--- config.mk ---
export PLATFORM = asap7
export DESIGN_NAME = echo_delay_queue
export DESIGN_NICKNAME = d
export VERILOG_FILES = /design/src/rtl/echo_delay_queue.sv
export SDC_FILE = /design/constraint.sdc
export NUM_CORES = 1
export LEC_CHECK = 0
export ABC_AREA = 1
export BUFFER_PORTS_ARGS = -buffer_cell BUFx2_ASAP7_75t_R
export CAP_MARGIN = 5
export CELL_PAD_IN_SITES_DETAIL_PLACEMENT = 0
export CELL_PAD_IN_SITES_GLOBAL_PLACEMENT = 1
export CORE_AREA = 1.5 1.5 19.9 24.7
export CORNER = BC
export DETAILED_ROUTE_END_ITERATION = 16
export DIE_AREA = 0 0 21.4 26.2
export PLACE_DENSITY_LB_ADDON = 0.1
export SLEW_MARGIN = 20
export SYNTH_ARGS = -nofsm -noshare
export SYNTH_HDL_FRONTEND = slang
export SYNTH_SLANG_ARGS = --single-unit
--- constraint.sdc ---
# times in ps, capacitances in fF
create_clock -name CLK -period 240 [get_ports CLK]
set_input_delay 24 -clock CLK [delete_from_list [all_inputs] [get_ports CLK]]
set_output_delay 24 -clock CLK [all_outputs]
set_load 1 [all_outputs]
--- src/rtl/echo_delay_queue.sv ---
// Echo queue: payload+OFFSET re-emitted DELAY cycles after acceptance, in order; up to DEPTH outstanding.
// Latency DELAY cycles when idle; request RDY drops when DEPTH requests are outstanding, with no same-cycle pop bypass.

module echo_delay_queue_fifo #(
  parameter int unsigned W     = 32,
  parameter int unsigned DEPTH = 4
) (
  input  logic         clk_i,
  input  logic         rst_i,
  input  logic         push_vld_i,
  input  logic [W-1:0] push_dat_i,
  input  logic         pop_i,
  output logic [W-1:0] head_dat_o,
  output logic         empty_o
);
  localparam int unsigned AW = $clog2(DEPTH);

  logic [W-1:0] mem_q [DEPTH];
  logic [AW:0]  wr_ptr_q, wr_ptr_d;
  logic [AW:0]  rd_ptr_q, rd_ptr_d;

  always_comb begin
    wr_ptr_d = wr_ptr_q;
    rd_ptr_d = rd_ptr_q;
    if (push_vld_i) wr_ptr_d = wr_ptr_q + 1'b1;
    if (pop_i)      rd_ptr_d = rd_ptr_q + 1'b1;
  end

  always_ff @(posedge clk_i) begin
    if (rst_i) begin
      wr_ptr_q <= '0;
      rd_ptr_q <= '0;
    end else begin
      wr_ptr_q <= wr_ptr_d;
      rd_ptr_q <= rd_ptr_d;
    end
  end

  // Storage needs no reset: only entries between the pointers are ever observed.
  always_ff @(posedge clk_i) begin
    if (push_vld_i) mem_q[wr_ptr_q[AW-1:0]] <= push_dat_i;
  end

  assign head_dat_o = mem_q[rd_ptr_q[AW-1:0]];
  assign empty_o    = (wr_ptr_q == rd_ptr_q);
endmodule

module echo_delay_queue #(
  parameter int unsigned WIDTH  = 32,
  parameter int unsigned DELAY  = 2,
  parameter int unsigned DEPTH  = 4,
  parameter int unsigned OFFSET = 0
) (
  input  logic                         CLK,
  input  logic                         RST,
  input  logic                         request_say__ENA,
  input  logic [WIDTH-1:0]             request_say_v,
  output logic                         request_say__RDY,
  output logic                         indication_heard__ENA,
  output logic [WIDTH-1:0]             indication_heard_v,
  input  logic                         indication_heard__RDY,
  output logic [$clog2(DEPTH+1)-1:0]   occupancy
);
  localparam int unsigned OW = $clog2(DEPTH+1);
  localparam logic [WIDTH-1:0] OFF = WIDTH'(OFFSET);

  logic [OW-1:0]    occ_q, occ_d;
  logic             req_xfer, ind_xfer;
  logic [WIDTH-1:0] req_sum;
  logic             q_push;
  logic [WIDTH-1:0] q_push_dat;
  logic [WIDTH-1:0] q_head;
  logic             q_empty;

  assign request_say__RDY      = ~RST & (occ_q < OW'(DEPTH));
  assign indication_heard__ENA = ~RST & ~q_empty;
  assign indication_heard_v    = indication_heard__ENA ? q_head : '0;
  assign occupancy             = RST ? '0 : occ_q;

  assign req_xfer = request_say__ENA & request_say__RDY;
  assign ind_xfer = indication_heard__RDY & indication_heard__ENA;
  assign req_sum  = request_say_v + OFF;

  // The last delay stage feeds the queue so an entry is visible exactly DELAY cycles after capture.
  if (DELAY == 1) begin : g_direct
    assign q_push     = req_xfer;
    assign q_push_dat = req_sum;
  end else begin : g_line
    logic [DELAY-2:0] vld_q;
    logic [WIDTH-1:0] dat_q [DELAY-1];

    always_ff @(posedge CLK) begin
      if (RST) begin
        vld_q <= '0;
      end else begin
        vld_q[0] <= req_xfer;
        for (int i = 1; i < int'(DELAY) - 1; i++) vld_q[i] <= vld_q[i-1];
      end
    end

    always_ff @(posedge CLK) begin
      dat_q[0] <= req_sum;
      for (int i = 1; i < int'(DELAY) - 1; i++) dat_q[i] <= dat_q[i-1];
    end

    assign q_push     = vld_q[DELAY-2];
    assign q_push_dat = dat_q[DELAY-2];
  end

  echo_delay_queue_fifo #(
    .W     (WIDTH),
    .DEPTH (DEPTH)
  ) u_out_q (
    .clk_i      (CLK),
    .rst_i      (RST),
    .push_vld_i (q_push),
    .push_dat_i (q_push_dat),
    .pop_i      (ind_xfer),
    .head_dat_o (q_head),
    .empty_o    (q_empty)
  );

  always_comb begin
    occ_d = occ_q;
    case ({req_xfer, ind_xfer})
      2'b10:   occ_d = occ_q + 1'b1;
      2'b01:   occ_d = occ_q - 1'b1;
      default: occ_d = occ_q;
    endcase
  end

  always_ff @(posedge CLK) begin
    if (RST) occ_q <= '0;
    else     occ_q <= occ_d;
  end
endmodule

Yosys cells after proc, flatten, opt, wreduce, memory -nomap -nowiden
Memories as Yosys holds them, arrays and structs flattened. A register that Yosys moved wholly into a read port is not among the register bits. Cells that the tools add are included. W data, S select, Z words.

Add/subtract/negate cells: 4. Multiply operators: 0. Divide/modulo/power cells: 0. $lt $le $gt $ge: 1. Eq/ne operators: 3. Shift operators: 0. Multiplexer cells: 7. Bitwise operators: 6. Reductions and logical operators: 1.

Operators with widths (count): $mux W32 (1); $add A3 B1 Y3 const B (3); $pmux W3 S2 (1); $and A1 B1 Y1 (4); $mux W2 (2); $eq A3 B3 Y1 (1); $lt A3 B3 Y1 const B (1); $mux W3 (1); $sub A3 B1 Y3 const B (1); $eq A2 B1 Y1 const B (1); $eq A2 B2 Y1 const B (1); $mux W1 (2); $not A1 Y1 (2); $reduce_bool A2 Y1 (1).

Flip-flop bits (word level): 10. Bits in latches: 0. RAM bits: 160. Bits in read-only memories: 0. Input port bits: 36. Output and inout bits: 37. Word-level logic and storage cells: 28. Memories kept: 2.

Memory list: u_out_q.mem_q (depth 4, width 32, rd ports 1, clocked after Yosys merged registers in 1, write ports 1, line 18) `logic [W-1:0] mem_q [DEPTH];`; g_line.dat_q (depth 1, width 32, rd ports 1, clocked after Yosys merged registers in 0, write ports 1, line 90) `logic [WIDTH-1:0] dat_q [DELAY-1];`.

Logic depth before layout (Yosys ltp)
Gate-level depths: netlist of the first run.

Word-level depth: 6. Gate-level depth with buffers: 9. Depth with buffers taken out: 8.

By module
From an unflattened synthesis of the first run, not the netlist that was laid out.

Cells, all modules: 906. Area, all modules: 114.745 um^2.

By module, submodules not included: echo_delay_queue_fifo (times used 1, cells each 772, area an instance 96.403 um^2, seq. area each 39.658 um^2); echo_delay_queue (times used 1, cells each 134, area an instance 18.342 um^2, seq. area each 10.498 um^2).

Worst setup path before layout of the first run
OpenSTA, ideal clock, no wires.

Path type: register to register. From: reg u_out_q.rd_ptr_q[0]. To: reg (tool-made name). Setup time: 15.4 ps. Arrival: 173.2 ps. Data required time: 224.6 ps. Setup slack: 51.4 ps. Stages on the path, launching flop included: 9. Buffers on the path: 0. Period minus slack after synthesis: 188.6 ps. Path through: DFFHQNx1 XOR2x2 NOR2x1 AOI21x1 NAND2x1 NOR2x1 INVx1 NAND2x1 AND3x2.

RTL lines: from (decl) (line 20) `logic [AW:0] rd_ptr_q, rd_ptr_d;`; from (signal assigned) (line 35) `rd_ptr_q <= rd_ptr_d;`.

==> results.md, run 1 <==
- #FFs+latches synth: 172
- Vias per cell: a little under 6
- Post-route DRC violation count: 0
- DIE AREA: 560.7 µm²
- CP max FO: 64
- Clock net sink count: 172
- Ordered list of cells on the worst path: BUFx12f, OA21x2, OA21x2, OA21x2, BUFx3
- R2R Setup Slk: 41 ps
- Critical path class: register to output pin
- DRT Pass-1 Iters: 4
- WP buf/inv: 2
- Fmax: 4.011 GHz
- WL/cell: between 1.5 and 2 µm
- CTS buffer count: 17
- Most common cell after layout, fill and taps aside: BUFx2
- Unique cell type count in the Yosys netlist: 24
- Min Hold Slack: 6.341 ps
- Vias in the first global route: 6764
- Syn_area_per_cell: 0.1260 µm²
- Cell family with most CP delay: compound AO/OA/AOI/OAI gates
- Critical-path top delay cell: DFFHQNx2
- Clk buf depth: 2
- Critical path endpoint category: output pin
- Largest net degree at the start of global routing: between 60 and 70
- Gr ovfl total: 0
- Failing checks: negative setup slack
- Startpoint types: register
- M3 wire len: 1.159 mm
- Worst-Margin Slew: ~76 ps
- Commonest non-fill, non-tap cells in the layout: BUFx2, DFFHQNx1, OA21x2, NOR2x1, INVx1
- Htree depth: 4
- Routed length on M4: 89 µm
- Status: complete, but fails checks
- Routed length on M2: 1.076 mm
- Max Cap Viol: 0
- RSZ-0062 raised after global routing: true
- # rows: 85
- Iteration-0 DRC Markers: ~110
- GPL Wtd Cong: 0.5173
- All-Layer GR Usage: 0.05397
- Worst vdd ir: 7.202 mV
- Slew HR: 0.7610
- Finished Core Util: 0.3144
- Detailed placer's ending HPWL: 1.443 mm
- Critical Path RT: around 220 ps
- Area grow syn2layout: 26.72%
- Cell taking the most area after synthesis: DFFHQNx1
- Final worst-path setup slack: -9.316 ps
- Initial Util: 0.2481
- Power Total: 3.366 mW
- Global-route wire length before repair: ~3.7 mm
- IO Pins: 73
- Post-Syn Area: roughly 100 µm²
- Die H: around 26 µm
- Layout cell share with drive strength beyond 1: 0.4280
- CP max stage delay: 52 ps
- CTS tree: done
- Yosys top cell area share: 0.4797
- Largest cells by area after synthesis: DFFHQNx1, OA21x2, NOR2x1
- Core area: 421.4 µm²
- Critical Path AT: 225 ps
- Via count: 7058
- Tcrit/Tclk final: 1.039
- I/O Buffers: 72
- Synth Warn #: 1
- Post-Route WL: 2.405 mm
- Root buffer cell: BUFx8
- Post-Synthesis Net Count: 866
- Final ANT Viol Nets: 0
- Crit-path most repeated cell: OA21x2
- Die Wd: 21.40 µm
- Hold Path Class: primary input to register
- Seq/Total Area, Yosys: 0.4797
- Final min period: 249.3 ps
- DP Worst Slack: 32.98 ps
- P per Cell Area: 25400 nW/µm²
- LEAKAGE: roughly 85 nW
- Worst Skew: 7.945 ps
- Fin nets: 1073
- Final antenna diode count: 0
- Slew Limit Fails: 0
- Final Hold Fails: 0
- Clk slew on worst S/H paths: around 10 ps
- Final setup fails: 32
- Clk Latency, worst-skew pair: 64 ps
- Mapped Cells: 830
-- final timing paths --
check                 startpoint                endpoint  depth (start not counted)
min reg2reg  u_out_q.rd_ptr_q[2]     u_out_q.rd_ptr_q[2]                          1
max                     register  indication_heard_v[18]                          5
min                          RST     u_out_q.wr_ptr_q[2]                          4
max reg2reg  u_out_q.wr_ptr_q[1]    u_out_q.mem_q[3][18]                          8
-- power breakdown --
part	total, mW	switching (mW)	internal, mW
Combinational	0.609	0.266	0.344
Clock	1.31	0.487	0.826
Sequential	1.44	0.0694	1.37
-- repair_timing --
action                     4_1_cts  5_1_grt
pin swaps                        2        0
hold buffers                   134        0
setup endpoints to repair       33       32
gates cloned                     2        0
gates resized for setup         25        3
setup buffers                   10        0
hold endpoints to repair        41        0
-- metrics by stage --
step           instance area, µm²  instances  TNS [ps]
2_1_floorplan               104.6        830         0
5_1_grt                     132.5       1219    -418.3
4_1_cts                     132.4       1219    -267.2
6_report                    132.5       1219    -208.4
3_5_place_dp                113.6       1042         0
3_3_place_gp                113.6       1042         0
-- synth_stat cells --
library cell / count
DFFHQNx1: 172
OA21x2: 161
NOR2x1: 140
INVx1: 137
AO21x1: 129
BUFx2: 44
NAND2x1: 10
AND3x1: 5
AOI21x1: 4
AND2x2: 3
BUFx3: 3
NAND2x2: 3
OAI21x1: 3
AND3x2: 2
BUFx6f: 2
INVx2: 2
XNOR2x2: 2
XOR2x1: 2
INVx6: 1
NAND3x1: 1
NOR2x2: 1
OR4x1: 1
XNOR2x1: 1
XOR2x2: 1
-- kinds of logic after synthesis --
kind of cell	share of synthesized area
AOI/OAI and AO/OA	0.2729
buffers and inverters	0.09552
DFF	0.4797
and+or+nand+nor	0.1422
xor gates and xnor gates	0.009622
-- cell type report --
class	count	area, µm²
Clock buffer	25	6.867
Clock inverter	6	0.5395
Fill cell	2059	288.9
Inverter	140	6.299
Multi-Input combinational cell	469	44.47
Sequential cell	172	50.18
Tap cell	170	4.957
Timing Repair Buffer	237	19.17
-- worst reg2reg max path, delay by kind of cell (launching register included) --
family / cells / stage delay (ps)
buffers and inverters: 5 / 81
DFF: 1 / 42
and+or+nand+nor: 2 / 48
AOI/OAI and AO/OA: 1 / 13
-- per-layer routing --
metal	part of all wire	vias to the layer above	GRT usage
M5	0.033	0	0.02013
M6	0	0	0
M1	-	3028	-
M2	0.45	3813	0.1190
M3	0.48	165	0.1086
M4	0.037	52	0.01512
M7	0	-	0
-- state kept, by name, indices dropped and copies added (netlist names), named ones only --
| name | count |
|---|---|
| u_out_q.mem_q | 128 |
| u_out_q.wr_ptr_q | 3 |
| g_line.dat_q | 32 |
| u_out_q.rd_ptr_q | 3 |
| occ_q | 3 |
| g_line.vld_q | 1 |
(Power assumes the default switching activity.)
==> inputs of run 2 (changes only) <==
--- a/config.mk
+++ b/config.mk
@@ -6,12 +6,14 @@
 export NUM_CORES = 1
 export LEC_CHECK = 0
 export ABC_AREA = 1
+export ABC_CLOCK_PERIOD_IN_PS = 240
 export BUFFER_PORTS_ARGS = -buffer_cell BUFx2_ASAP7_75t_R
 export CAP_MARGIN = 5
 export CELL_PAD_IN_SITES_DETAIL_PLACEMENT = 0
 export CELL_PAD_IN_SITES_GLOBAL_PLACEMENT = 1
 export CORE_AREA = 1.5 1.5 19.9 24.7
 export CORNER = BC
+export CTS_BUF_LIST = BUFx16f_ASAP7_75t_R
 export DETAILED_ROUTE_END_ITERATION = 16
 export DIE_AREA = 0 0 21.4 26.2
 export PLACE_DENSITY_LB_ADDON = 0.1
==> run 2 against run 1 <==
Effect of this change:
- the run now ends clean
- routed wire length down 0.83%
- critical path depth unchanged
- via count down 1.3%
- first-iteration DRC count unchanged
- count of clock-buffer cells in the layout down 7
- non-clock buffer count down 23
- critical endpoint unchanged
- largest cell class unchanged
- highest routed layer unchanged
==> results.md, run 2 (synthesis results as in run 1) <==
- Critical Path AT: 214 ps (-12 ps)
- Routed length on M4: 85 µm (-4.5%)
- Via count: 6968 (-1.3%)
- Critical path class: register to output pin
- RSZ-0062 raised after global routing: true
- Clk Latency, worst-skew pair: 53 ps (-11 ps)
- Fmax: 4.208 GHz (+4.9%)
- WL/cell: 1.994 µm (+1.1%)
- Post-Place Cells: 1042 (unchanged)
- Power Total: 3.245 mW (-3.6%)
- Reg2reg path depth: 8 (unchanged)
- Fin nets: 1050 (-2.1%)
- DP Worst Slack: 32.98 ps (unchanged)
- Critical-path top delay cell: DFFHQNx2
- Tcrit/Tclk final: 0.9902 (-0.04861)
- Gr ovfl total: 0 (unchanged)
- Critical Path RT: 216 ps (about the same)
- Area grow syn2layout: 24.60%
- Max Cap Viol: 0 (unchanged)
- DRT Pass-1 Iters: 4 (unchanged)
- Die H: 26.20 µm (unchanged)
- Final Hold Fails: 0 (unchanged)
- Worst vdd ir: 6.991 mV (-2.9%)
- LEAKAGE: 83.49 nW (-1.7%)
- Worst Skew: 8.602 ps (+0.6574 ps)
- Startpoint types: register
- R2R Setup Slk: 39 ps (about the same)
- DIE AREA: 560.7 µm² (unchanged)
- All-Layer GR Usage: 0.05352 (-0.0004504)
- Post-route insts no fill: 1196 (-1.9%)
- Vias per cell: 5.826 (+0.62%)
- CTS buffer count: 17 (unchanged)
- Clk slew on worst S/H paths: 11 ps (about the same)
- Clk buf depth: 2 (unchanged)
- Vias in the first global route: 6656 (-1.6%)
- Die Wd: 21.40 µm (unchanged)
- Crit-path most repeated cell: OA21x2
- Slew Limit Fails: 0 (unchanged)
- Layout cell share with drive strength beyond 1: 0.4142 (-0.01380)
- Reg2reg end: u_out_q.mem_q[3][18]
- M3 wire len: 1.142 mm (-1.5%)
- Final setup fails: 0 (-100%)
- # rows: 85 (unchanged)
- Detailed placer's ending HPWL: 1.443 mm (unchanged)
- Clock net sink count: 172 (unchanged)
- Post-route DRC violation count: 0 (unchanged)
- Htree depth: 4 (unchanged)
- CP max stage delay: 52 ps (about the same)
- Routed length on M2: 1.079 mm (+0.28%)
- Global-route wire length before repair: 3.634 mm (-1.0%)
- Final worst-path setup slack: 2.351 ps (+11.67 ps)
- Setup crit end: indication_heard_v[18]
- Hold path start: request_say_v[28]
- Final ANT Viol Nets: 0 (unchanged)
- Critical Path Stages: 5 (unchanged)
- P per Cell Area: 24910 nW/µm² (-1.9%)
- Cell family with most CP delay: compound AO/OA/AOI/OAI gates
- Most common cell after layout, fill and taps aside: BUFx2
- Slew HR: 0.7568 (-0.004186)
- Hold Path Class: primary input to register
- Core area: 421.4 µm² (unchanged)
- Final antenna diode count: 0 (unchanged)
- Worst-Margin Slew: 77.82 ps (+1.339 ps)
- Status: finished, final reports clean
- Iteration-0 DRC Markers: 109 (unchanged)
- Ordered list of cells on the worst path: BUFx12f, OA21x2, OA21x2, OA21x2, BUFx3
- Root buffer cell: BUFx16f
- WP buf/inv: 2 (unchanged)
- FF-to-FF Start: u_out_q.wr_ptr_q[1]
- Commonest non-fill, non-tap cells in the layout: BUFx2, DFFHQNx1, OA21x2, NOR2x1, INVx1
- CTS tree: done
- Post-Route WL: 2.385 mm (-0.83%)
- I/O Buffers: 72 (unchanged)
- CP max FO: 64 (unchanged)
- Max FFs per register: 128 (unchanged)
- GPL Wtd Cong: 0.5173 (unchanged)
- Initial Util: 0.2481 (unchanged)
- Critical path endpoint category: output pin
- Final min period: 237.6 ps (-11.67 ps)
- IO Pins: 73 (unchanged)
- Largest net degree at the start of global routing: 65 (unchanged)
[run 2: cell count changes in the layout (fill, tap and decap cells not counted), sizes merged]
| cell | previous run | this run |
|---|---|---|
| BUF | 262 | 232 |
| INV | 146 | 153 |
[run 2: worst min-delay path by stage]
stage                               end  cells after the start
global route         g_line.dat_q[0][4]                      4
CTS                 g_line.dat_q[0][28]                      4
detailed placement  g_line.dat_q[0][25]                      1
finish              g_line.dat_q[0][28]                      4
floorplan            g_line.dat_q[0][0]                      0
global placement    g_line.dat_q[0][24]                      1
[run 2: cell type report]
type | instances | area, µm²
fill | 2040 | 291.1
sequential | 172 | 50.18
timing repair buffer | 214 | 17.66
clock buffer | 18 | 5.774
inverter | 140 | 6.299
multi-input combinational | 469 | 44.47
clock inverter | 13 | 0.9331
tap | 170 | 4.957
[run 2: timing repair]
item | CTS | global route
setup endpoints to repair | 33 | 23
hold endpoints to repair | 39 | 0
gates resized for setup | 25 | 7
hold buffers | 111 | 0
setup buffers | 10 | 0
pin swaps | 2 | 0
gates cloned | 2 | 0
[run 2: layer usage]
layer,part of all wire,track usage,vias to the layer above
M7,0,0,-
M6,0,0,0
M5,0.033,0.02013,0
M4,0.036,0.01484,52
M3,0.48,0.1066,177
M2,0.45,0.1192,3757
M1,-,-,2982
[run 2: where the power goes]
group | leakage, nW | internal, mW | switching (mW) | total [mW]
registers | 27.4 | 1.38 | 0.0693 | 1.44
logic | 49.6 | 0.339 | 0.264 | 0.603
clock network | 6.49 | 0.708 | 0.489 | 1.20
total | 83.5 | 2.42 | 0.822 | 3.24
[run 2: per-stage QoR]
stage                     area, µm²    util  TNS, ps  hold WS (ps)
after detailed placement      113.6  0.2696        0         25.80
final                         130.3  0.3092        0         8.169
after global routing          130.3  0.3092   -21.88         6.441
after CTS                     130.1  0.3087   -185.4       0.07357
after floorplan               104.6       -        0         14.80
after global placement        113.6  0.2696        0         25.74
[run 2: worst register-to-register path, stage delays in order (launching register included)]
cell      delay (ps)
DFFHQNx1          42
BUFx3             19
BUFx3             18
INVx1             14
AND2x2            19
INVx2              6
BUFx6f            24
NOR2x1            30
AO21x1            13
==> inputs of run 3 (changes only) <==
--- a/config.mk
+++ b/config.mk
@@ -17,6 +17,7 @@
 export DETAILED_ROUTE_END_ITERATION = 16
 export DIE_AREA = 0 0 21.4 26.2
 export PLACE_DENSITY_LB_ADDON = 0.1
+export REMOVE_ABC_BUFFERS = 1
 export SLEW_MARGIN = 20
 export SYNTH_ARGS = -nofsm -noshare
 export SYNTH_HDL_FRONTEND = slang
==> run 3 against run 2 <==
Effect of this change:
- the flow now finishes with violations (negative setup slack)
- count of clock-buffer cells in the layout did not move
- core utilization is 0.15 points lower
- maximum frequency shrank 1.6%
- sequential cell count unchanged
- non-clock buffer count down 9
- critical endpoint is now indication_heard_v[9]
==> results.md, run 3 (synthesis results as in run 1) <==
- Cell family with most CP delay: flip-flops
- Die H: 26.20 µm (unchanged)
- Critical path class: register to output pin
- Htree depth: 4 (unchanged)
- Ordered list of cells on the worst path: XOR2x2, NOR2x1, AOI21x1, BUFx6f, BUFx12f, OA21x2, BUFx3
- Layout cell share with drive strength beyond 1: 0.4096 (-0.004603)
- Final worst-path setup slack: -1.605 ps (-3.956 ps)
- Setup TNS: -5.269 ps (-5.269 ps)
- Finished Core Util: 0.3077 (-0.001488)
- CP max stage delay: 47 ps (-5 ps)
- Core area: 421.4 µm² (unchanged)
- Commonest non-fill, non-tap cells in the layout: DFFHQNx1, OA21x2, BUFx2, NOR2x1, INVx1
- Via count: 6880 (-1.3%)
- CTS buffer count: 17 (unchanged)
- Slew Limit Fails: 0 (unchanged)
- Failing checks: negative setup slack
- R2R Setup Slk: 36 ps (-3 ps)
- GPL Wtd Cong: 0.5132 (-0.79%)
- Largest net degree at the start of global routing: 65 (unchanged)
- Status: complete, but fails checks
- CP max FO: 10 (-84%)
- Switching share of power: 0.2517 (-0.001553)
- Final Hold Fails: 0 (unchanged)
- Net Sw Power: 0.8147 mW (-0.85%)
- Max FFs per register: 128 (unchanged)
- Tcrit/Tclk final: 1.007 (+0.01648)
- # rows: 85 (unchanged)
- Root buffer cell: BUFx16f
- Slew HR: 0.7558 (-0.001061)
- Clk slew on worst S/H paths: 13 ps (+2 ps)
- Detailed placer's ending HPWL: 1.456 mm (+0.85%)
- Iteration-0 DRC Markers: 70 (-36%)
- Area occupied by multi-input gates: 44.47 µm² (unchanged)
- Gr ovfl total: 0 (unchanged)
- Critical path endpoint category: output pin
- LEAKAGE: 83.07 nW (-0.50%)
- P per Cell Area: 24970 nW/µm² (+0.24%)
- Worst-Margin Slew: 78.16 ps (+0.3398 ps)
- Post-route DRC violation count: 0 (unchanged)
- Most common cell after layout, fill and taps aside: DFFHQNx1
- Startpoint types: register
- All-Layer GR Usage: 0.05333 (-0.0001869)
- CTS tree: done
- Worst vdd ir: 7.533 mV (+7.7%)
- Max Cap Viol: 0 (unchanged)
- Final min period: 241.6 ps (+3.956 ps)
- Critical Path AT: 218 ps (+4 ps)
- DRT Pass-1 Iters: 3 (-1)
- Logic pwr share: 0.187 (about the same)
- WL/cell: 1.971 µm (-1.1%)
- WP buf/inv: 3 (+1)
- Clock net sink count: 172 (unchanged)
- Fin nets: 1041 (-0.86%)
- Final setup fails: 6 (+6)
- Final ANT Viol Nets: 0 (unchanged)
- Area grow syn2layout: 24.00%
- Die Wd: 21.40 µm (unchanged)
- Sequential standard cell area: 50.18 µm² (unchanged)
- Min Hold Slack: 8.871 ps (+0.7018 ps)
- Initial Util: 0.2481 (unchanged)
- Critical Path RT: 216 ps (about the same)
- Worst Skew: 4.656 ps (-3.946 ps)
- Internal power: 2.422 mW (about the same)
- Filler cells: 2072 (+1.6%)
- Fmax: 4.139 GHz (-1.6%)
- Final antenna diode count: 0 (unchanged)
- Critical-path top delay cell: DFFHQNx1
- Clock power frac: 0.366 (-0.003)
- RSZ-0062 raised after global routing: true
- Hold Path Class: primary input to register
- Clk Latency, worst-skew pair: 50 ps (-3 ps)
- Vias in the first global route: 6761 (+1.6%)
- Clk buf depth: 2 (unchanged)
- Post-Route WL: 2.342 mm (-1.8%)
- IO Pins: 73 (unchanged)
- I/O Buffers: 72 (unchanged)
- Reg power frac: 0.447 (+0.002)
- Global-route wire length before repair: 3.623 mm (-0.30%)
- DIE AREA: 560.7 µm² (unchanged)
- Vias per cell: 5.791 (-0.60%)
## run 3: final timing paths
path	startpoint	cells after the start	to
max reg2reg	u_out_q.rd_ptr_q[0]	10	register
min reg2reg	u_out_q.rd_ptr_q[2]	1	u_out_q.rd_ptr_q[2]
max	u_out_q.rd_ptr_q[0]	7	indication_heard_v[9]
min	RST	4	occ_q[2]
## run 3: cell type report
type	count	share of cell area
timing repair buffer	205	0.1318
sequential	172	0.3871
clock buffer	18	0.04453
multi-input combinational	469	0.3430
inverter	140	0.04825
clock inverter	14	0.007085
tap	170	0.03824
## run 3: metrics by stage
stage	instances	setup WS, ps	total power, mW	area (µm²)
after floorplan	781	-183.5	1.933	100.8
after global placement	1044	32.33	2.026	113.5
after detailed placement	1044	31.04	2.024	113.5
after CTS	1184	-6.376	3.264	128.9
after global routing	1188	-11.49	3.344	129.6
final	1188	-1.605	3.237	129.6
## run 3: worst reg2reg max path, delay by kind of cell (launching register included)
kind                      cells  stage delay (ps)
xor gates and xnor gates      1               31
AOI/OAI and AO/OA             1               13
and+or+nand+nor               5               58
DFF                           1               47
buffers and inverters         3               45
## run 3: power by group through the flow
stage                     Sequential, mW  Combinational, mW  Clock, mW
after floorplan                     1.48              0.457          0
after global placement              1.48              0.550          0
after detailed placement            1.48              0.547          0
after CTS                           1.45              0.606       1.21
after global routing                1.45              0.644       1.25
final                               1.45              0.605       1.19
## run 3: layer usage
metal  routed length, µm  global-route usage  up-vias
M7                     0                   0        -
M3                  1134              0.1075      130
M1                     -                   -     2965
M2                  1066              0.1189     3731
M5                    67             0.01884        0
M4                    74             0.01422       54
M6                     0                   0        0
## run 3: repair_timing
item                                    in CTS  in global routing
gates cloned                                 2                  0
pin swaps                                    2                  1
hold endpoints to repair                    34                  0
endpoints found under the setup margin      33                 33
setup buffers                                7                  4
hold buffers                                99                  0
gates resized for setup                     29                 16
